[src/rtl/boot_loader_ctrl_pkg.sv]
// Shared definitions for the boot loader: word width, frame constants,
// FSM state encoding and the checksum helper.
package boot_loader_ctrl_pkg;

  localparam int WORD_W    = 32;
  localparam int HDR_BYTES = 2;
  localparam int CSUM_W    = 8;

  typedef enum logic [2:0] {
    ST_LEN_LO = 3'd0,
    ST_LEN_HI = 3'd1,
    ST_DATA   = 3'd2,
    ST_CSUM   = 3'd3,
    ST_DONE   = 3'd4,
    ST_RUN    = 3'd5,
    ST_ERROR  = 3'd6
  } state_t;

  // Payload checksum is a plain modulo-256 byte sum.
  function automatic logic [CSUM_W-1:0] csum_add(input logic [CSUM_W-1:0] acc,
                                                 input logic [7:0]        b);
    return acc + b;
  endfunction

endpackage

[src/rtl/boot_loader_ctrl_word_packer.sv]
// Packs a little-endian byte stream into 32-bit words; the completed word is
// presented combinationally alongside the fourth byte.
module word_packer
  import boot_loader_ctrl_pkg::*;
(
  input  logic              clk,
  input  logic              rst,
  input  logic              clear,
  input  logic              push,
  input  logic [7:0]        data,
  output logic              word_done,
  output logic [WORD_W-1:0] word
);

  logic [1:0]          lane_r;
  logic [WORD_W-9:0]   low_r;

  // Lane counter and the three lower byte lanes of the word in progress.
  always_ff @(posedge clk) begin
    if (rst || clear) begin
      lane_r <= 2'd0;
      low_r  <= '0;
    end else if (push) begin
      lane_r <= lane_r + 2'd1;
      case (lane_r)
        2'd0:    low_r[7:0]   <= data;
        2'd1:    low_r[15:8]  <= data;
        2'd2:    low_r[23:16] <= data;
        default: low_r        <= low_r;
      endcase
    end else begin
      lane_r <= lane_r;
      low_r  <= low_r;
    end
  end

  assign word_done = push && (lane_r == 2'd3);
  assign word      = {data, low_r};

endmodule

[src/rtl/boot_loader_ctrl.sv]
// Program-load controller: frames UART bytes as length/payload/checksum, writes
// instruction memory and holds the CPU until a verified image is in place.
module boot_loader_ctrl
  import boot_loader_ctrl_pkg::*;
#(
  parameter int XLEN    = WORD_W,
  parameter int ADDR_W  = 16,
  parameter int DEPTH   = 4096,
  parameter int TIMEOUT = 50000
) (
  input  logic              clk,
  input  logic              rst,
  input  logic              byte_valid,
  input  logic [7:0]        byte_data,
  input  logic              boot_req,
  output logic              imem_we,
  output logic [ADDR_W-1:0] imem_addr,
  output logic [XLEN-1:0]   imem_wdata,
  output logic              cpu_hold,
  output logic              load_done,
  output logic              load_err,
  output logic [15:0]       words_loaded
);

  localparam int            TW        = (TIMEOUT > 2) ? $clog2(TIMEOUT) : 1;
  localparam logic [TW-1:0] IDLE_LAST = TW'(TIMEOUT - 1);
  localparam logic [16:0]   DEPTH_MAX = 17'(DEPTH);

  state_t              state_r, state_s;
  logic [7:0]          len_lo_r;
  logic [15:0]         len_r, len_s;
  logic [ADDR_W-1:0]   index_r;
  logic [CSUM_W-1:0]   csum_r;
  logic [15:0]         words_loaded_r;
  logic [TW-1:0]       idle_r;
  logic                timed_s, timeout_s, start_s, push_s, word_done_s, last_word_s;
  logic [WORD_W-1:0]   word_s;
  logic                imem_we_r, cpu_hold_r, load_done_r, load_err_r;
  logic [ADDR_W-1:0]   imem_addr_r;
  logic [XLEN-1:0]     imem_wdata_r;

  assign len_s       = {byte_data, len_lo_r};
  assign timed_s     = (state_r == ST_LEN_HI) || (state_r == ST_DATA) || (state_r == ST_CSUM);
  assign timeout_s   = timed_s && !byte_valid && (idle_r == IDLE_LAST);
  assign start_s     = byte_valid && (state_r == ST_LEN_HI);
  assign push_s      = byte_valid && (state_r == ST_DATA);
  assign last_word_s = word_done_s && (words_loaded_r == len_r - 16'd1);

  word_packer u_packer (
    .clk       (clk),
    .rst       (rst),
    .clear     (start_s),
    .push      (push_s),
    .data      (byte_data),
    .word_done (word_done_s),
    .word      (word_s)
  );

  // State register.
  always_ff @(posedge clk) begin
    if (rst) state_r <= ST_LEN_LO;
    else     state_r <= state_s;
  end

  // Next-state logic; a byte arriving on the timeout cycle wins over the timeout.
  always_comb begin
    state_s = state_r;
    case (state_r)
      ST_LEN_LO: begin
        if (byte_valid) state_s = ST_LEN_HI;
        else            state_s = state_r;
      end
      ST_LEN_HI: begin
        if (byte_valid) begin
          if ({1'b0, len_s} > DEPTH_MAX) state_s = ST_ERROR;
          else if (len_s == 16'd0)       state_s = ST_CSUM;
          else                           state_s = ST_DATA;
        end else if (timeout_s) state_s = ST_ERROR;
        else                    state_s = state_r;
      end
      ST_DATA: begin
        if (last_word_s)    state_s = ST_CSUM;
        else if (timeout_s) state_s = ST_ERROR;
        else                state_s = state_r;
      end
      ST_CSUM: begin
        if (byte_valid)     state_s = (byte_data == csum_r) ? ST_DONE : ST_ERROR;
        else if (timeout_s) state_s = ST_ERROR;
        else                state_s = state_r;
      end
      ST_DONE: state_s = ST_RUN;
      ST_RUN, ST_ERROR: begin
        if (boot_req) state_s = ST_LEN_LO;
        else          state_s = state_r;
      end
      default: state_s = ST_LEN_LO;
    endcase
  end

  // Length latch, write index, checksum accumulator and word count.
  always_ff @(posedge clk) begin
    if (rst) begin
      len_lo_r       <= 8'd0;
      len_r          <= 16'd0;
      index_r        <= '0;
      csum_r         <= '0;
      words_loaded_r <= 16'd0;
    end else if (start_s) begin
      len_r          <= len_s;
      index_r        <= '0;
      csum_r         <= '0;
      words_loaded_r <= 16'd0;
    end else if (push_s) begin
      csum_r <= csum_add(csum_r, byte_data);
      if (word_done_s) begin
        index_r        <= index_r + ADDR_W'(1);
        words_loaded_r <= words_loaded_r + 16'd1;
      end
    end else if (byte_valid && (state_r == ST_LEN_LO)) begin
      len_lo_r <= byte_data;
    end
  end

  // Inter-byte idle counter, live only while a frame is in progress.
  always_ff @(posedge clk) begin
    if (rst || byte_valid || !timed_s) idle_r <= '0;
    else if (idle_r != IDLE_LAST)      idle_r <= idle_r + TW'(1);
    else                               idle_r <= idle_r;
  end

  // Registered outputs, derived from the state being entered.
  always_ff @(posedge clk) begin
    if (rst) begin
      imem_we_r    <= 1'b0;
      imem_addr_r  <= '0;
      imem_wdata_r <= '0;
      cpu_hold_r   <= 1'b1;
      load_done_r  <= 1'b0;
      load_err_r   <= 1'b0;
    end else begin
      imem_we_r <= word_done_s;
      if (word_done_s) begin
        imem_addr_r  <= index_r;
        imem_wdata_r <= word_s;
      end
      cpu_hold_r  <= (state_s != ST_RUN);
      load_done_r <= (state_s == ST_DONE);
      load_err_r  <= (state_s == ST_ERROR);
    end
  end

  assign imem_we      = imem_we_r;
  assign imem_addr    = imem_addr_r;
  assign imem_wdata   = imem_wdata_r;
  assign cpu_hold     = cpu_hold_r;
  assign load_done    = load_done_r;
  assign load_err     = load_err_r;
  assign words_loaded = words_loaded_r;

endmodule

[config.mk]
export PLATFORM = ihp-sg13g2
export DESIGN_NAME = boot_loader_ctrl
export DESIGN_NICKNAME = d
export VERILOG_FILES = /design/src/rtl/boot_loader_ctrl_pkg.sv /design/src/rtl/boot_loader_ctrl_word_packer.sv /design/src/rtl/boot_loader_ctrl.sv
export SDC_FILE = /design/constraint.sdc
export NUM_CORES = 1
export LEC_CHECK = 0
export BUFFER_PORTS_ARGS = -buffer_cell sg13g2_buf_2
export CORE_MARGIN = 20
export CORE_UTILIZATION = 42
export DETAILED_ROUTE_END_ITERATION = 6
export PLACE_DENSITY_LB_ADDON = 0.12
export SETUP_SLACK_MARGIN = 0.15
export SLEW_MARGIN = 20
export SYNTH_ARGS = -nofsm -noshare
export SYNTH_HDL_FRONTEND = slang
export SYNTH_SLANG_ARGS = --single-unit
[constraint.sdc]
create_clock -name clk -period 3.77 [get_ports clk]
set_input_delay 0.1885 -clock clk [delete_from_list [all_inputs] [get_ports clk]]
set_output_delay 0.1885 -clock clk [all_outputs]
set_load 0.1 [all_outputs]
[ihp-sg13g2_excerpts/config.mk]
# Excerpt of ihp-sg13g2/config.mk
# The design's config.mk overrides what is set with ?=.
export DONT_USE_CELLS += \
sg13g2_lgcp_1 \
sg13g2_sighold \
sg13g2_slgcp_1 \
sg13g2_dfrbp_2
export IO_PLACER_V ?= Metal2
export IO_PLACER_H ?= Metal3
export CORE_MARGIN ?= 17.5
export PLACE_DENSITY ?= 0.65
export MIN_ROUTING_LAYER    ?= Metal2
export MAX_ROUTING_LAYER    ?= Metal5
[ihp-sg13g2_excerpts/tech.lef]
# Excerpt of ihp-sg13g2/lef/sg13g2_tech.lef
LAYER Metal1
  TYPE ROUTING ;
  DIRECTION HORIZONTAL ;
  PITCH 0.42 ;
  WIDTH 0.16 ;
END Metal1
LAYER Metal2
  TYPE ROUTING ;
  DIRECTION VERTICAL ;
  PITCH 0.48 ;
  WIDTH 0.20 ;
END Metal2
LAYER Metal3
  TYPE ROUTING ;
  DIRECTION HORIZONTAL ;
  PITCH 0.42 ;
  WIDTH 0.20 ;
END Metal3
LAYER Metal4
  TYPE ROUTING ;
  DIRECTION VERTICAL ;
  PITCH 0.48 ;
  WIDTH 0.20 ;
END Metal4
LAYER Metal5
  TYPE ROUTING ;
  DIRECTION HORIZONTAL ;
  PITCH 0.42 ;
  WIDTH 0.20 ;
END Metal5
# Excerpt of ihp-sg13g2/lef/sg13g2_stdcell.lef
SITE CoreSite
  CLASS CORE ;
  SIZE 0.48 BY 3.78 ;
END CoreSite
[ihp-sg13g2_excerpts/setRC.tcl]
# Excerpt of ihp-sg13g2/setRC.tcl
# Resistance in kohm and capacitance in pF, per um of wire. Final timing uses extracted values instead.
set_layer_rc -layer Metal2 -resistance 2.53519E-03 -capacitance 1.69121E-04
set_layer_rc -layer Metal3 -resistance 1.54329E-03 -capacitance 1.82832E-04
set_layer_rc -layer Metal4 -resistance 6.31424E-04 -capacitance 1.66454E-04
set_layer_rc -layer Metal5 -resistance 6.84051E-04 -capacitance 8.57431E-05
set_wire_rc -signal -resistance 2.07259E-03 -capacitance 1.73072E-04
set_wire_rc -clock -resistance 2.48603E-03 -capacitance 1.44812E-04
[ihp-sg13g2_excerpts/cells.lib]
/* Parts of the Liberty data used for synthesis and timing (excerpt, values as in the source). It
   holds, for a selection of cell families, the type with the most total area after synthesis of the
   first run. It also covers part of the worst setup path after layout of the first run. Some of
   that path's arcs have their delay table, with only the index points near the path's slews and
   loads. Of an arc's conditions, only those that set its delay on the path are kept. The other
   tables are samples, cut to their first index points. Everything else is left out. */
/* ihp-sg13g2/lib/sg13g2_stdcell_typ_1p20V_25C.lib */
library (sg13g2_stdcell_typ_1p20V_25C) {
  delay_model : table_lookup;
  capacitive_load_unit (1,pf);
  leakage_power_unit : "1pW";
  time_unit : "1ns";
  voltage_unit : "1V";
  input_threshold_pct_fall : 50;
  input_threshold_pct_rise : 50;
  nom_temperature : 25;
  nom_voltage : 1.2;
  output_threshold_pct_fall : 50;
  output_threshold_pct_rise : 50;
  slew_lower_threshold_pct_fall : 20;
  slew_lower_threshold_pct_rise : 20;
  slew_upper_threshold_pct_fall : 80;
  slew_upper_threshold_pct_rise : 80;
  operating_conditions (sg13g2_stdcell_typ_1p20V_25C) {
    process : 1;
    temperature : 25;
    voltage : 1.2;
  }
  lu_table_template (TIMING_DELAY_7x7ds1) {
    variable_1 : input_net_transition;
    variable_2 : total_output_net_capacitance;
  }
  power_lut_template (passive_POWER_7x1ds1) {
    variable_1 : input_transition_time;
  }
  cell (sg13g2_a21oi_1) {
    area : 9.072;
    cell_leakage_power : 114.477;
    pin (Y) {
      direction : "output";
      function : "!((A1*A2)+B1)";
      max_capacitance : 0.3;
    }
    pin (A1) {
      direction : "input";
      capacitance : 0.00301392;
    }
    pin (A2) {
      direction : "input";
      capacitance : 0.00304949;
    }
    pin (B1) {
      direction : "input";
      capacitance : 0.00287829;
    }
  }
  cell (sg13g2_and2_1) {
    area : 9.072;
    pin (X) {
      direction : "output";
      function : "(A*B)";
      max_capacitance : 0.3;
      timing () {
        related_pin : "B";
        timing_sense : positive_unate;
        timing_type : combinational;
        cell_rise (TIMING_DELAY_7x7ds1) {
          index_1 ("0.0966, 0.174, 0.3294");
          index_2 ("0.001, 0.0234");
          values ( \
            "0.101782, 0.171414", \
            "0.12286, 0.19369", \
            "0.153264, 0.226618" \
          );
        }
      }
    }
    pin (A) {
      direction : "input";
      capacitance : 0.00254256;
    }
    pin (B) {
      direction : "input";
      capacitance : 0.00253612;
    }
  }
  cell (sg13g2_dfrbpq_1) {
    area : 48.9888;
    cell_leakage_power : 510.516;
    pin (Q) {
      direction : "output";
      function : "IQ";
      max_capacitance : 0.3;
    }
    pin (CLK) {
      direction : "input";
      capacitance : 0.00276968;
      internal_power () {
        rise_power (passive_POWER_7x1ds1) {
          index_1 ("0.0186, 0.0966, 0.174");
          values ( \
            "0.0110468, 0.0106605, 0.0106869" \
          );
        }
      }
    }
    pin (D) {
      direction : "input";
      capacitance : 0.00141962;
    }
    pin (RESET_B) {
      direction : "input";
      capacitance : 0.00508666;
    }
    ff (IQ,IQN) {
      clear : "RESET_B'";
      clocked_on : "CLK";
      next_state : "D";
    }
  }
  cell (sg13g2_nand2_1) {
    area : 7.2576;
    cell_leakage_power : 81.2456;
    pin (Y) {
      direction : "output";
      function : "!(A*B)";
      max_capacitance : 0.3;
      timing () {
        related_pin : "B";
        timing_sense : negative_unate;
        timing_type : combinational;
        cell_fall (TIMING_DELAY_7x7ds1) {
          index_1 ("0.0186, 0.0966");
          index_2 ("0.001, 0.0234");
          values ( \
            "0.0350609, 0.128175", \
            "0.0596944, 0.16506" \
          );
        }
      }
    }
    pin (A) {
      direction : "input";
      capacitance : 0.00288593;
    }
    pin (B) {
      direction : "input";
      capacitance : 0.00297812;
    }
  }
  cell (sg13g2_nor2_1) {
    area : 7.2576;
    cell_leakage_power : 82.9235;
    pin (Y) {
      direction : "output";
      function : "!(A+B)";
      max_capacitance : 0.3;
      timing () {
        related_pin : "B";
        timing_sense : negative_unate;
        timing_type : combinational;
        cell_rise (TIMING_DELAY_7x7ds1) {
          index_1 ("0.0186, 0.0966, 0.174");
          index_2 ("0.001, 0.0234");
          values ( \
            "0.0354437, 0.167884", \
            "0.0583183, 0.203188", \
            "0.0706742, 0.236449" \
          );
        }
      }
    }
    pin (A) {
      direction : "input";
      capacitance : 0.00304068;
    }
    pin (B) {
      direction : "input";
      capacitance : 0.00291906;
    }
  }
  cell (sg13g2_xor2_1) {
    area : 14.5152;
    pin (X) {
      direction : "output";
      function : "(A^B)";
      max_capacitance : 0.3;
      timing () {
        related_pin : "B";
        timing_sense : positive_unate;
        timing_type : combinational;
        when : "!A";
        cell_fall (TIMING_DELAY_7x7ds1) {
          index_1 ("0.0186, 0.0966, 0.174");
          index_2 ("0.001, 0.0234");
          values ( \
            "0.0809645, 0.141876", \
            "0.112178, 0.174534", \
            "0.133433, 0.197358" \
          );
        }
      }
    }
    pin (A) {
      direction : "input";
      capacitance : 0.00574527;
    }
    pin (B) {
      direction : "input";
      capacitance : 0.00513561;
    }
  }
}
Word level (Yosys, flattened, before mapping):

Cells that the tools add are included.

* $add $sub $neg: 6
* order comparisons: 1
* eq/ne operators: 16
* muxes and demuxes: 10
* bitwise logic cells: 2
* reduce and logical (&&, ||, !) cells: 24

Operator list (count)
* 16-bit by 1-bit adder with 16-bit output (second input constant): 3
* 3-bit two-way mux: 7
* 3-bit one-hot mux with 6 select lines: 1
* 16-bit equality test: 1
* 16-bit equality test (second input constant): 1
* 16-bit by 13-bit greater-than comparator with 1-bit output (second input constant): 1
* 16-bit zero test: 1
* 16-bit != test (second input constant): 1
* 16-bit by 1-bit subtractor with 16-bit output (second input constant): 1
* 3-bit equality test (second input constant): 5
* 8-bit adder: 1
* 8-bit equality test: 1
* 2-bit AND reduction: 4
* 1-bit logical AND: 7
* 3-bit by 2-bit equality test with 1-bit output (second input constant): 2
* 1-bit logical OR: 5
* 2-bit equality test (second input constant): 2
* 2-bit OR reduction: 2
* 3-bit by 1-bit equality test with 1-bit output (second input constant): 1
* 3-bit zero test: 1
* 3-bit != test (second input constant): 1
* 3-bit AND reduction: 1
* 2-bit by 1-bit adder with 2-bit output (second input constant): 1
* 2-bit by 1-bit equality test with 1-bit output (second input constant): 1
* other kinds (5): 7

* register bits: 161
* input port bits: 12
* output and inout bits: 68
* word-level logic and storage cells: 76

Logic depth before layout (Yosys ltp):

Gate-level depths: netlist of the first run.

* depth after elaboration: 9
* mapped depth: 10
* gate-level depth less buffers: 7

Cells and area by module:

A second synthesis of the first run with hierarchy kept.

* cells, all modules: 920
* area, all modules: 15072.1 um^2

Modules (own cells, without submodules)
* boot_loader_ctrl: instances 1, cells an instance 801, area each 12796.8 um^2, sequential area each 6613.5 um^2
* word_packer: instances 1, cells an instance 119, area each 2275.3 um^2, sequential area each 1273.7 um^2

Worst setup path before layout of the first run:

No wires, ideal clock.

* path type: flip-flop to flip-flop
* from: register words_loaded_r[2], in the netlist words_loaded[2]
* to: register state_r[0]
* data arrival time: 1.459 ns
* slack: 2.185 ns
* cell stages (with the launch flop): 9
* path through: dfrbpq_1 buf_1 xnor2_1 mux2_1 o21ai_1 and3_1 and4_1 nand4_1 a21oi_1

* word-level cells in the longest chain between the ends: 4

Ends and longest elaborated chain
* from (decl): RTL line boot_loader_ctrl.sv:34 `logic [15:0] words_loaded_r;`
* from (signal assigned): RTL line boot_loader_ctrl.sv:117 `words_loaded_r <= words_loaded_r + 16'd1;`
* 16-bit equality test: RTL line boot_loader_ctrl.sv:47 `assign last_word_s = word_done_s && (words_loaded_r == len_r - 16'd1);`
* 1-bit logical AND: RTL line boot_loader_ctrl.sv:47
* 3-bit two-way mux: RTL line boot_loader_ctrl.sv:82 `if (last_word_s) state_s = ST_CSUM;`
* 3-bit one-hot mux with 6 select lines: RTL line boot_loader_ctrl.sv:68 `case (state_r)`
* to (signal assigned): RTL line boot_loader_ctrl.sv:62 `else state_r <= state_s;`
* to (decl): RTL line boot_loader_ctrl.sv:29 `state_t state_r, state_s;`

Every way passes these cells.
A chain may end at the register's enable or synchronous reset.

Worst setup path in the final report of the first run:

* from: register state_r[1]
* to: register words_loaded_r[15], in the netlist words_loaded[15]

* word-level cells in the longest chain between the ends: 4

Ends and longest elaborated chain
* 3-bit by 2-bit equality test with 1-bit output: RTL line boot_loader_ctrl.sv:46 `assign push_s = byte_valid && (state_r == ST_DATA);`
* 1-bit logical AND: RTL line boot_loader_ctrl.sv:46
* 1-bit logical AND: RTL line boot_loader_ctrl_word_packer.sv:37 `assign word_done = push && (lane_r == 2'd3);`
* 2-bit AND reduction (no source line)

Several ways; a longest one is shown, not always the timed one.

Use of the excerpt's cells after synthesis of the first run:

Cells by type
* dfrbpq_1: count 161, area of all instances 7887.2 um^2
* nand2_1: count 228, area of all instances 1654.7 um^2
* a21oi_1: count 113, area of all instances 1025.1 um^2
* nor2_1: count 74, area of all instances 537.1 um^2
* xor2_1: count 36, area of all instances 522.5 um^2
* and2_1: count 14, area of all instances 127.0 um^2
* other types (30): count 253, area of all instances 2741.4 um^2
* all cells: count 879, area of all instances 14495.1 um^2

Slew, load and delay along the final worst setup path of the first run:

With extracted wires. A load is pins plus wire; the timer also models wire resistance, so a delay can differ from the table's value at that load.

* path type: flip-flop to flip-flop
* clock arrival at the launching flip-flop: 0.3668 ns

Arcs
* dfrbpq_1: arc CLK -> Q, transitions rise -> rise, wire delay to the input 0.0000 ns, slew at the input 0.0250 ns, fanout 8, output load 0.0347 pF, arc delay 0.2559 ns, output arrival 0.6227 ns
* and2_1: arc B -> X, transitions rise -> rise, wire delay to the input 0.0005 ns, slew at the input 0.1461 ns, fanout 5, output load 0.0205 pF, arc delay 0.1764 ns, output arrival 0.7996 ns
* nand4_1: arc D -> Y, transitions rise -> fall, wire delay to the input 0.0003 ns, slew at the input 0.0945 ns, fanout 5, output load 0.0322 pF, arc delay 0.3575 ns, output arrival 1.1575 ns
* buf_1: arc A -> X, transitions fall -> fall, wire delay to the input 0.0008 ns, slew at the input 0.3729 ns, fanout 8, output load 0.0540 pF, arc delay 0.2674 ns, output arrival 1.4257 ns
* nor4_2: arc A -> Y, transitions fall -> rise, wire delay to the input 0.0029 ns, slew at the input 0.1737 ns, fanout 3, output load 0.0140 pF, arc delay 0.2323 ns, output arrival 1.6608 ns
* and3_1: arc C -> X, transitions rise -> rise, wire delay to the input 0.0001 ns, slew at the input 0.1839 ns, fanout 2, output load 0.0093 pF, arc delay 0.1834 ns, output arrival 1.8444 ns
* nand2_1: arc B -> Y, transitions rise -> fall, wire delay to the input 0.0000 ns, slew at the input 0.0562 ns, fanout 1, output load 0.0056 pF, arc delay 0.0675 ns, output arrival 1.9119 ns
* xor2_1: arc B -> X, transitions fall -> fall, wire delay to the input 0.0000 ns, slew at the input 0.0571 ns, fanout 1, output load 0.0040 pF, arc delay 0.1046 ns, output arrival 2.0165 ns
* nor2_1: arc B -> Y, transitions fall -> rise, wire delay to the input 0.0000 ns, slew at the input 0.0529 ns, fanout 1, output load 0.0027 pF, arc delay 0.0559 ns, output arrival 2.0724 ns

* data arrival time: 2.0724 ns
* data required time: 4.0156 ns
* slack: 1.9432 ns

==> metrics.md, run 1 <==
| Metric | Value |
|---|---|
| Status | `complete, but fails checks` |
| Failing checks | `fanout limit` |
| Max-cap violations | `0` |
| H-tree level count | `5` |
| CTS tree | `done` |
| Row cnt | `48` |
| Inst Count DP | `1111` |
| Clk Latency, worst-skew pair | `370 ps` |
| Crit Path Class | `reg -> reg` |
| Leakage power | `roughly 1100 nW` |
| Tap Cells | `0` |
| CORE AREA | `around 34000 um2` |
| Setup Viol. Count Final | `0` |
| GRT busiest layer | `Metal2` |
| Combinational group share of total power | `3.6%` |
| Share of cells above drive strength 1 | `12.3%` |
| Area post-placement | `16200 um2` |
| CP startpoint kind | `flop` |
| Metal3 wire length | `11900 um` |
| Crit share post-route | `48.5%` |
| Reg-to-reg endpoint | `words_loaded[15]` |
| R2R Setup Slk | `1940 ps` |
| Global Route Usage Sum | `slightly below 7%` |
| I/O Buffers | `79` |
| CP Launch Point | `state_r[1]` |
| Flop and latch count out of synthesis | `161` |
| Vias per inst | `5.32` |
| Top-Level Pins | `80` |
| Cts repair resizes | `0` |
| Yosys Warn Count | `1` |
| Initial antenna violation count | `0` |
| Metal2 Wirelength | `between 10000 and 15000 um` |
| Congestion Overflow GR | `0` |
| Design Area, Final | `17800 um2` |
| Worst path required time | `4020 ps` |
| Worst Setup End Kind | `flop` |
| Worst Setup EP | `words_loaded[15]` |
| Die H | `226 um` |
| Power density over the cells | `244 nW/um2` |
| Setup TNS | `0 ps` |
| Maximum clock rate | `0.547 GHz` |
| Max Root-Sink Buffers | `3` |
| Crit path max fanout | `8` |
| Metal2 Usage GRT | `16.4%` |
| Per-cell routed wire length | `22.2 um` |
| Fill count | `1913` |
| Metal3 Use GR | `11.4%` |
| DRT iter0 DRCs | `between 200 and 300` |
| Switching power total | `0.000680 W` |
| Vias in the first global route | `6490` |
| Yosys cell types | `36` |
| CTS buffer count | `49` |
| Worst-path clk slew | `30 ps` |
| Syn Inst Count | `around 880` |
| Sw Share | `between 15 and 20%` |
| Ant. Diodes | `0` |
| Hold WC Path Type | `in -> reg` |
| Root Driver | `buf_8` |
| Sequential Power Share | `54.4%` |
| Post-DRT Antenna Nets | `0` |
| Clock power frac | `42.1%` |
| Via count | `slightly above 6000` |
| Post-Syn Area | `14500 um2` |
| Drt drc | `0` |
| First-pass GRT wire length | `41300 um` |
| Worst reg2reg path depth | `8` |
| P_int | `0.00365 W` |
| Slew HR | `a little under nine tenths` |
| Fin. max-slew vios | `0` |
| Final Hold Vio Count | `0` |
| Worst EP arrival | `2070 ps` |
| GR Util Metal4 | `0%` |
| Drt total wl | `25800 um` |
| Register area share after synthesis | `a little over half` |
| Worst reg2reg startpoint | `state_r[1]` |
| DIE AREA | `51000 um2` |
| Largest net degree at the start of global routing | `17` |
| WL Metal4 | `~140 um` |
| RSZ-0062 raised after global routing | `false` |
| Synth-to-Final Area Change | `22.5%` |
| Post-CTS setup buffers | `0` |
| RePlAce Congestion | `0.506` |
| Commonest cells after routing, fill and taps aside | `nand2_1 (228), dfrbpq_1 (161), tiehi (161)` |
| Layout Nets | `1174` |
| VDD IR max | `5470 uV` |
| Die width | `226 um` |
| Skew final | `4.02 ps` |
| DR pass1 iterations | `4` |
| Max-fanout violation count | `1` |
| Starting density of the core | `43.1%` |
| Tmin final | `between 1500 and 2000 ps` |
| Most common cell after layout, fill and taps aside | `nand2_1` |
| Clock Sinks | `161` |
| Cts hold-fix bufs | `0` |
| Cell Count, Final, Fillers Out | `between 1000 and 1500` |
| Synthesized area per cell | `between 15 and 20 um2` |
| Worst-Margin Slew | `373 ps` |
| Dpl hpwl | `about 20000 um` |
==> state kept, by name, summed over array words and instances (netlist names), 16 cells and up <==
signal          flops
words_loaded       16
index_r            16
u_packer.low_r     24
imem_addr          16
imem_wdata         32
idle_r             16
len_r              16
==> power groups by stage <==
stage               Combinational (W)  Clock, W  Sequential (W)
floorplan                    0.000120         0         0.00237
global placement             0.000154         0         0.00237
detailed placement           0.000154         0         0.00237
CTS                          0.000154   0.00185         0.00235
global route                 0.000176   0.00193         0.00236
finish                       0.000155   0.00182         0.00235
==> area by class of cell <==
class                   count  area [um2]  share of cell area, %
flip-flops and latches    161        7890                   44.4
multi-input cells         645        6010                   33.9
clock buffers              49        1500                   8.47
tie cells                 161        1170                   6.58
repair buffers            136        1130                   6.37
inverters                   8        43.5                  0.245
clock inverters             1        5.44                 0.0307
==> synth_stat cells (all sizes together) <==
cell type  count  share of area [%]
dfrbpq       161                 54
nand4         18                1.4
inv            8               0.30
nand3b         2               0.18
nor2b          9               0.56
xor2          36                3.6
or2            9               0.59
xnor2         35                3.5
and2          14               0.88
a22oi          3               0.22
and3           8               0.70
a21oi        113                7.1
and4           4               0.40
nor4          10                1.1
a221oi         2               0.20
nor2          77                3.9
tiehi          1              0.050
o21ai         13               0.81
nand2        229                 11
mux2           8                1.0
or4            2               0.20
nor3          14                1.0
buf           64                3.8
nand3         16                1.0
or3            2               0.18
a21o           7               0.61
nand2b        14               0.88
==> logic make-up (layout without fill, tap and decap cells) <==
group           count (synthesis)  after routing  synth area share [%]
mux                             8              8                  1.03
compound gates                138            138                  8.92
other cells                     1            161                0.0501
flops                         161            161                  54.4
xor+xnor                       71             71                  7.11
buf+inv                        72            194                  4.07
simple gates                  428            428                  24.4
==> worst max-delay path: stages (launching register included) <==
cell and delay [ps]:
dfrbpq_1 260, and2_1 180, nand4_1 360, buf_1 270, nor4_2 230, and3_1 180, nand2_1 70, xor2_1 100
nor2_1 60
==> routing by layer <==
metal | up-vias | part of all wire, %
Metal1 | 3417 | -
Metal2 | 2727 | 53
Metal3 | 32 | 46
Metal4 | 0 | 0.55
Metal5 | - | 0
==> per-stage QoR <==
stage | hold slack, ps | util [%] | power, W | setup slack, ps
floorplan | 273 | - | 0.00249 | 2180
global placement | 288 | 48.3 | 0.00253 | 1990
detailed placement | 287 | 48.3 | 0.00253 | 1940
CTS | 35.1 | 52.8 | 0.00436 | 1930
global route | 35.8 | 52.8 | 0.00446 | 1800
finish | 48.0 | 52.8 | 0.00433 | 1940
==> worst min-delay path by stage <==
stage / start / endpoint / slack, ps / cells past startpoint
finish: byte_data[6] / u_packer.low_r[22] / 50 / 3
global route: byte_data[7] / imem_wdata[31] / 40 / 3
CTS: byte_data[6] / imem_wdata[30] / 40 / 3
detailed placement: u_packer.low_r[20] / imem_wdata[20] / 290 / 2
global placement: u_packer.low_r[8] / imem_wdata[8] / 290 / 2
floorplan: u_packer.low_r[0] / imem_wdata[0] / 270 / 2
Note: power is estimated with default switching activity, not from simulation.
==> run 2: changes to the inputs <==
clock period = 1.5 ns   (was 3.77 ns; I/O delays follow)
==> metrics.md, run 2 (synthesis results as in run 1) <==
| Metric | Value |
|---|---|
| RSZ-0062 raised after global routing | `true` |
| Worst EP arrival | `1650 ps (-420 ps)` |
| Drt total wl | `26400 um (+2.3%)` |
| Starting density of the core | `43.1% (unchanged)` |
| Drt drc | `0 (unchanged)` |
| Cell Count, Final, Fillers Out | `1221 (+5.2%)` |
| Slew HR | `89.7% (+4.5 points)` |
| Layout Nets | `1232 (+4.9%)` |
| Worst-path clk slew | `30 ps (about the same)` |
| Critical Path Most Common Cell | `buf_2` |
| Worst-path cell with the longest stage delay | `or4_1` |
| Largest net degree at the start of global routing | `17 (unchanged)` |
| Setup TNS | `0 ps (unchanged)` |
| Post-DRT Antenna Nets | `0 (unchanged)` |
| Synth-to-Final Area Change | `27.4%` |
| Die width | `226 um (unchanged)` |
| Tmin final | `1410 ps (-417 ps)` |
| Setup Viol. Count Final | `0 (unchanged)` |
| Failing checks | `fanout limit` |
| Vias in the first global route | `6744 (+3.9%)` |
| Final Hold Vio Count | `0 (unchanged)` |
| Largest register FFs | `32 (unchanged)` |
| Max-fanout violation count | `1 (unchanged)` |
| Hold path start | `byte_data[1]` |
| Total power | `0.0110 W (+150%)` |
| Worst path required time | `1740 ps (-2280 ps)` |
| Status | `complete, but fails checks` |
| CP Launch Point | `len_r[3]` |
| Worst path top cell family by delay | `simple AND/OR/NAND/NOR gates` |
| Tap Cells | `0 (unchanged)` |
| Max-cap violations | `0 (unchanged)` |
| Commonest cells after routing, fill and taps aside | `nand2_1 (221), tiehi (161), dfrbpq_1 (140)` |
| Maximum clock rate | `0.710 GHz (+30%)` |
| DRT iter0 DRCs | `297 (+12%)` |
| CTS buffer count | `49 (unchanged)` |
| Critical-path cell list | `or4_1 > nor4_2 > buf_2 > nand3_1 > buf_2 > nor2_2 > mux2_1 > nand4_1 > a21oi_1` |
| Ant. Diodes | `0 (unchanged)` |
| H-tree level count | `5 (unchanged)` |
| Max Root-Sink Buffers | `3 (unchanged)` |
| Worst path buffer plus inverter count | `2 (+1)` |
| Root Driver | `buf_8` |
| Most common cell after layout, fill and taps aside | `nand2_1` |
| Row cnt | `48 (unchanged)` |
| First-pass GRT wire length | `42400 um (+2.7%)` |
| Max stage delay on crit path | `230 ps (-130 ps)` |
| RePlAce Congestion | `0.498 (-1.7%)` |
| Hold WC Path Type | `in -> reg` |
| Initial antenna violation count | `0 (unchanged)` |
| CORE AREA | `33600 um2 (unchanged)` |
| Skew final | `6.06 ps (+2.04 ps)` |
| Global Route Usage Sum | `7.03% (+0.20 points)` |
| Clk Latency, worst-skew pair | `370 ps (about the same)` |
| Clock Sinks | `161 (unchanged)` |
| Top-Level Pins | `80 (unchanged)` |
| Inst Count DP | `1132 (+1.9%)` |
| VDD IR max | `14000 uV (+160%)` |
| Congestion Overflow GR | `0 (unchanged)` |
| Die H | `226 um (unchanged)` |
| DR pass1 iterations | `4 (unchanged)` |
| CP startpoint kind | `flop` |
| Worst reg2reg startpoint | `len_r[3]` |
| Fin. max-slew vios | `0 (unchanged)` |
| DIE AREA | `51000 um2 (unchanged)` |
| Per-cell routed wire length | `21.6 um (-2.7%)` |
| Leakage power | `1030 nW (-4.1%)` |
| Crit path max fanout | `5 (-3)` |
| Share of cells above drive strength 1 | `17.6% (+5.3 points)` |
| Worst Setup End Kind | `flop` |
| Dpl hpwl | `20000 um (+2.3%)` |
| Worst-Margin Slew | `259 ps (-114 ps)` |
| I/O Buffers | `79 (unchanged)` |
| Crit share post-route | `94.0% (+46 points)` |
| Crit Path Class | `reg -> reg` |
| CTS tree | `done` |
| Fill count | `1920 (+0.37%)` |
| Via count | `6312 (+2.2%)` |
| Vias per inst | `5.17 (-2.8%)` |
| Power density over the cells | `593 nW/um2 (+140%)` |
run 2: changes by cell type in the layout (fill, tap and decap cells not counted), moves of 7 or more:
cell | before | now
buf_1 | 57 | 79
buf_2 | 79 | 106
dfrbpq_1 | 161 | 140
dfrbpq_2 | 0 | 21
dlygate4sd3_1 | 0 | 9
nand2_1 | 228 | 221
nand2_2 | 1 | 8
run 2: metrics by stage:
step	hold WS, ps	cell area (um2)	setup slack (ps)	utilization (%)
2_1_floorplan	202	15700	122	-
6_report	40.4	18500	90.6	54.9
4_1_cts	9.64	18200	57.2	54.2
5_1_grt	25.1	18500	-37.3	54.9
3_3_place_gp	279	16500	35.5	48.9
3_5_place_dp	283	16500	-3.63	48.9
run 2: area by class of cell:
cell class / instances / area, um2 / area share (%)
clock buffer: 51 / 1520 / 8.22
clock inverter: 1 / 5.44 / 0.0295
inverter: 8 / 43.5 / 0.236
multi-input combinational: 645 / 6100 / 33.0
sequential: 161 / 7930 / 42.9
tie: 161 / 1170 / 6.33
timing repair buffer: 194 / 1710 / 9.23
run 2: worst min-delay path: stages:
cell and delay, ps:
buf_2 70, buf_2 120, nand2_1 50, a21oi_1 50
run 2: per-layer routing:
layer   vias up  share of wire [%]  global-route usage (%)  wire length, um
Metal5        -               0.20                       0               52
Metal3       69                 45                    11.8            11900
Metal1     3542                  -                       -                -
Metal4        2                2.1                       0              547
Metal2     2699                 53                    16.8            13900
run 2: power breakdown:
part | switching (W) | total, W | internal [W]
registers | 0.0000269 | 0.00592 | 0.00589
logic | 0.000288 | 0.000458 | 0.000170
clock network | 0.00140 | 0.00458 | 0.00318
run 2: worst paths after layout:
kind                             end  slack [ps]  cells after the start
setup / recovery          state_r[0]          90                      9
setup reg to reg          state_r[0]          90                      9
hold / removal    u_packer.low_r[17]          40                      4
hold reg to reg        imem_wdata[4]         290                      2
run 2: repair_timing:
item                                   4_1_cts  5_1_grt
pin swaps                                   10       31
hold buffers                                 8        1
resized for setup                            9       37
endpoints found under the hold margin       16        1
setup buffers                               14       14
setup endpoints to repair                   28      101
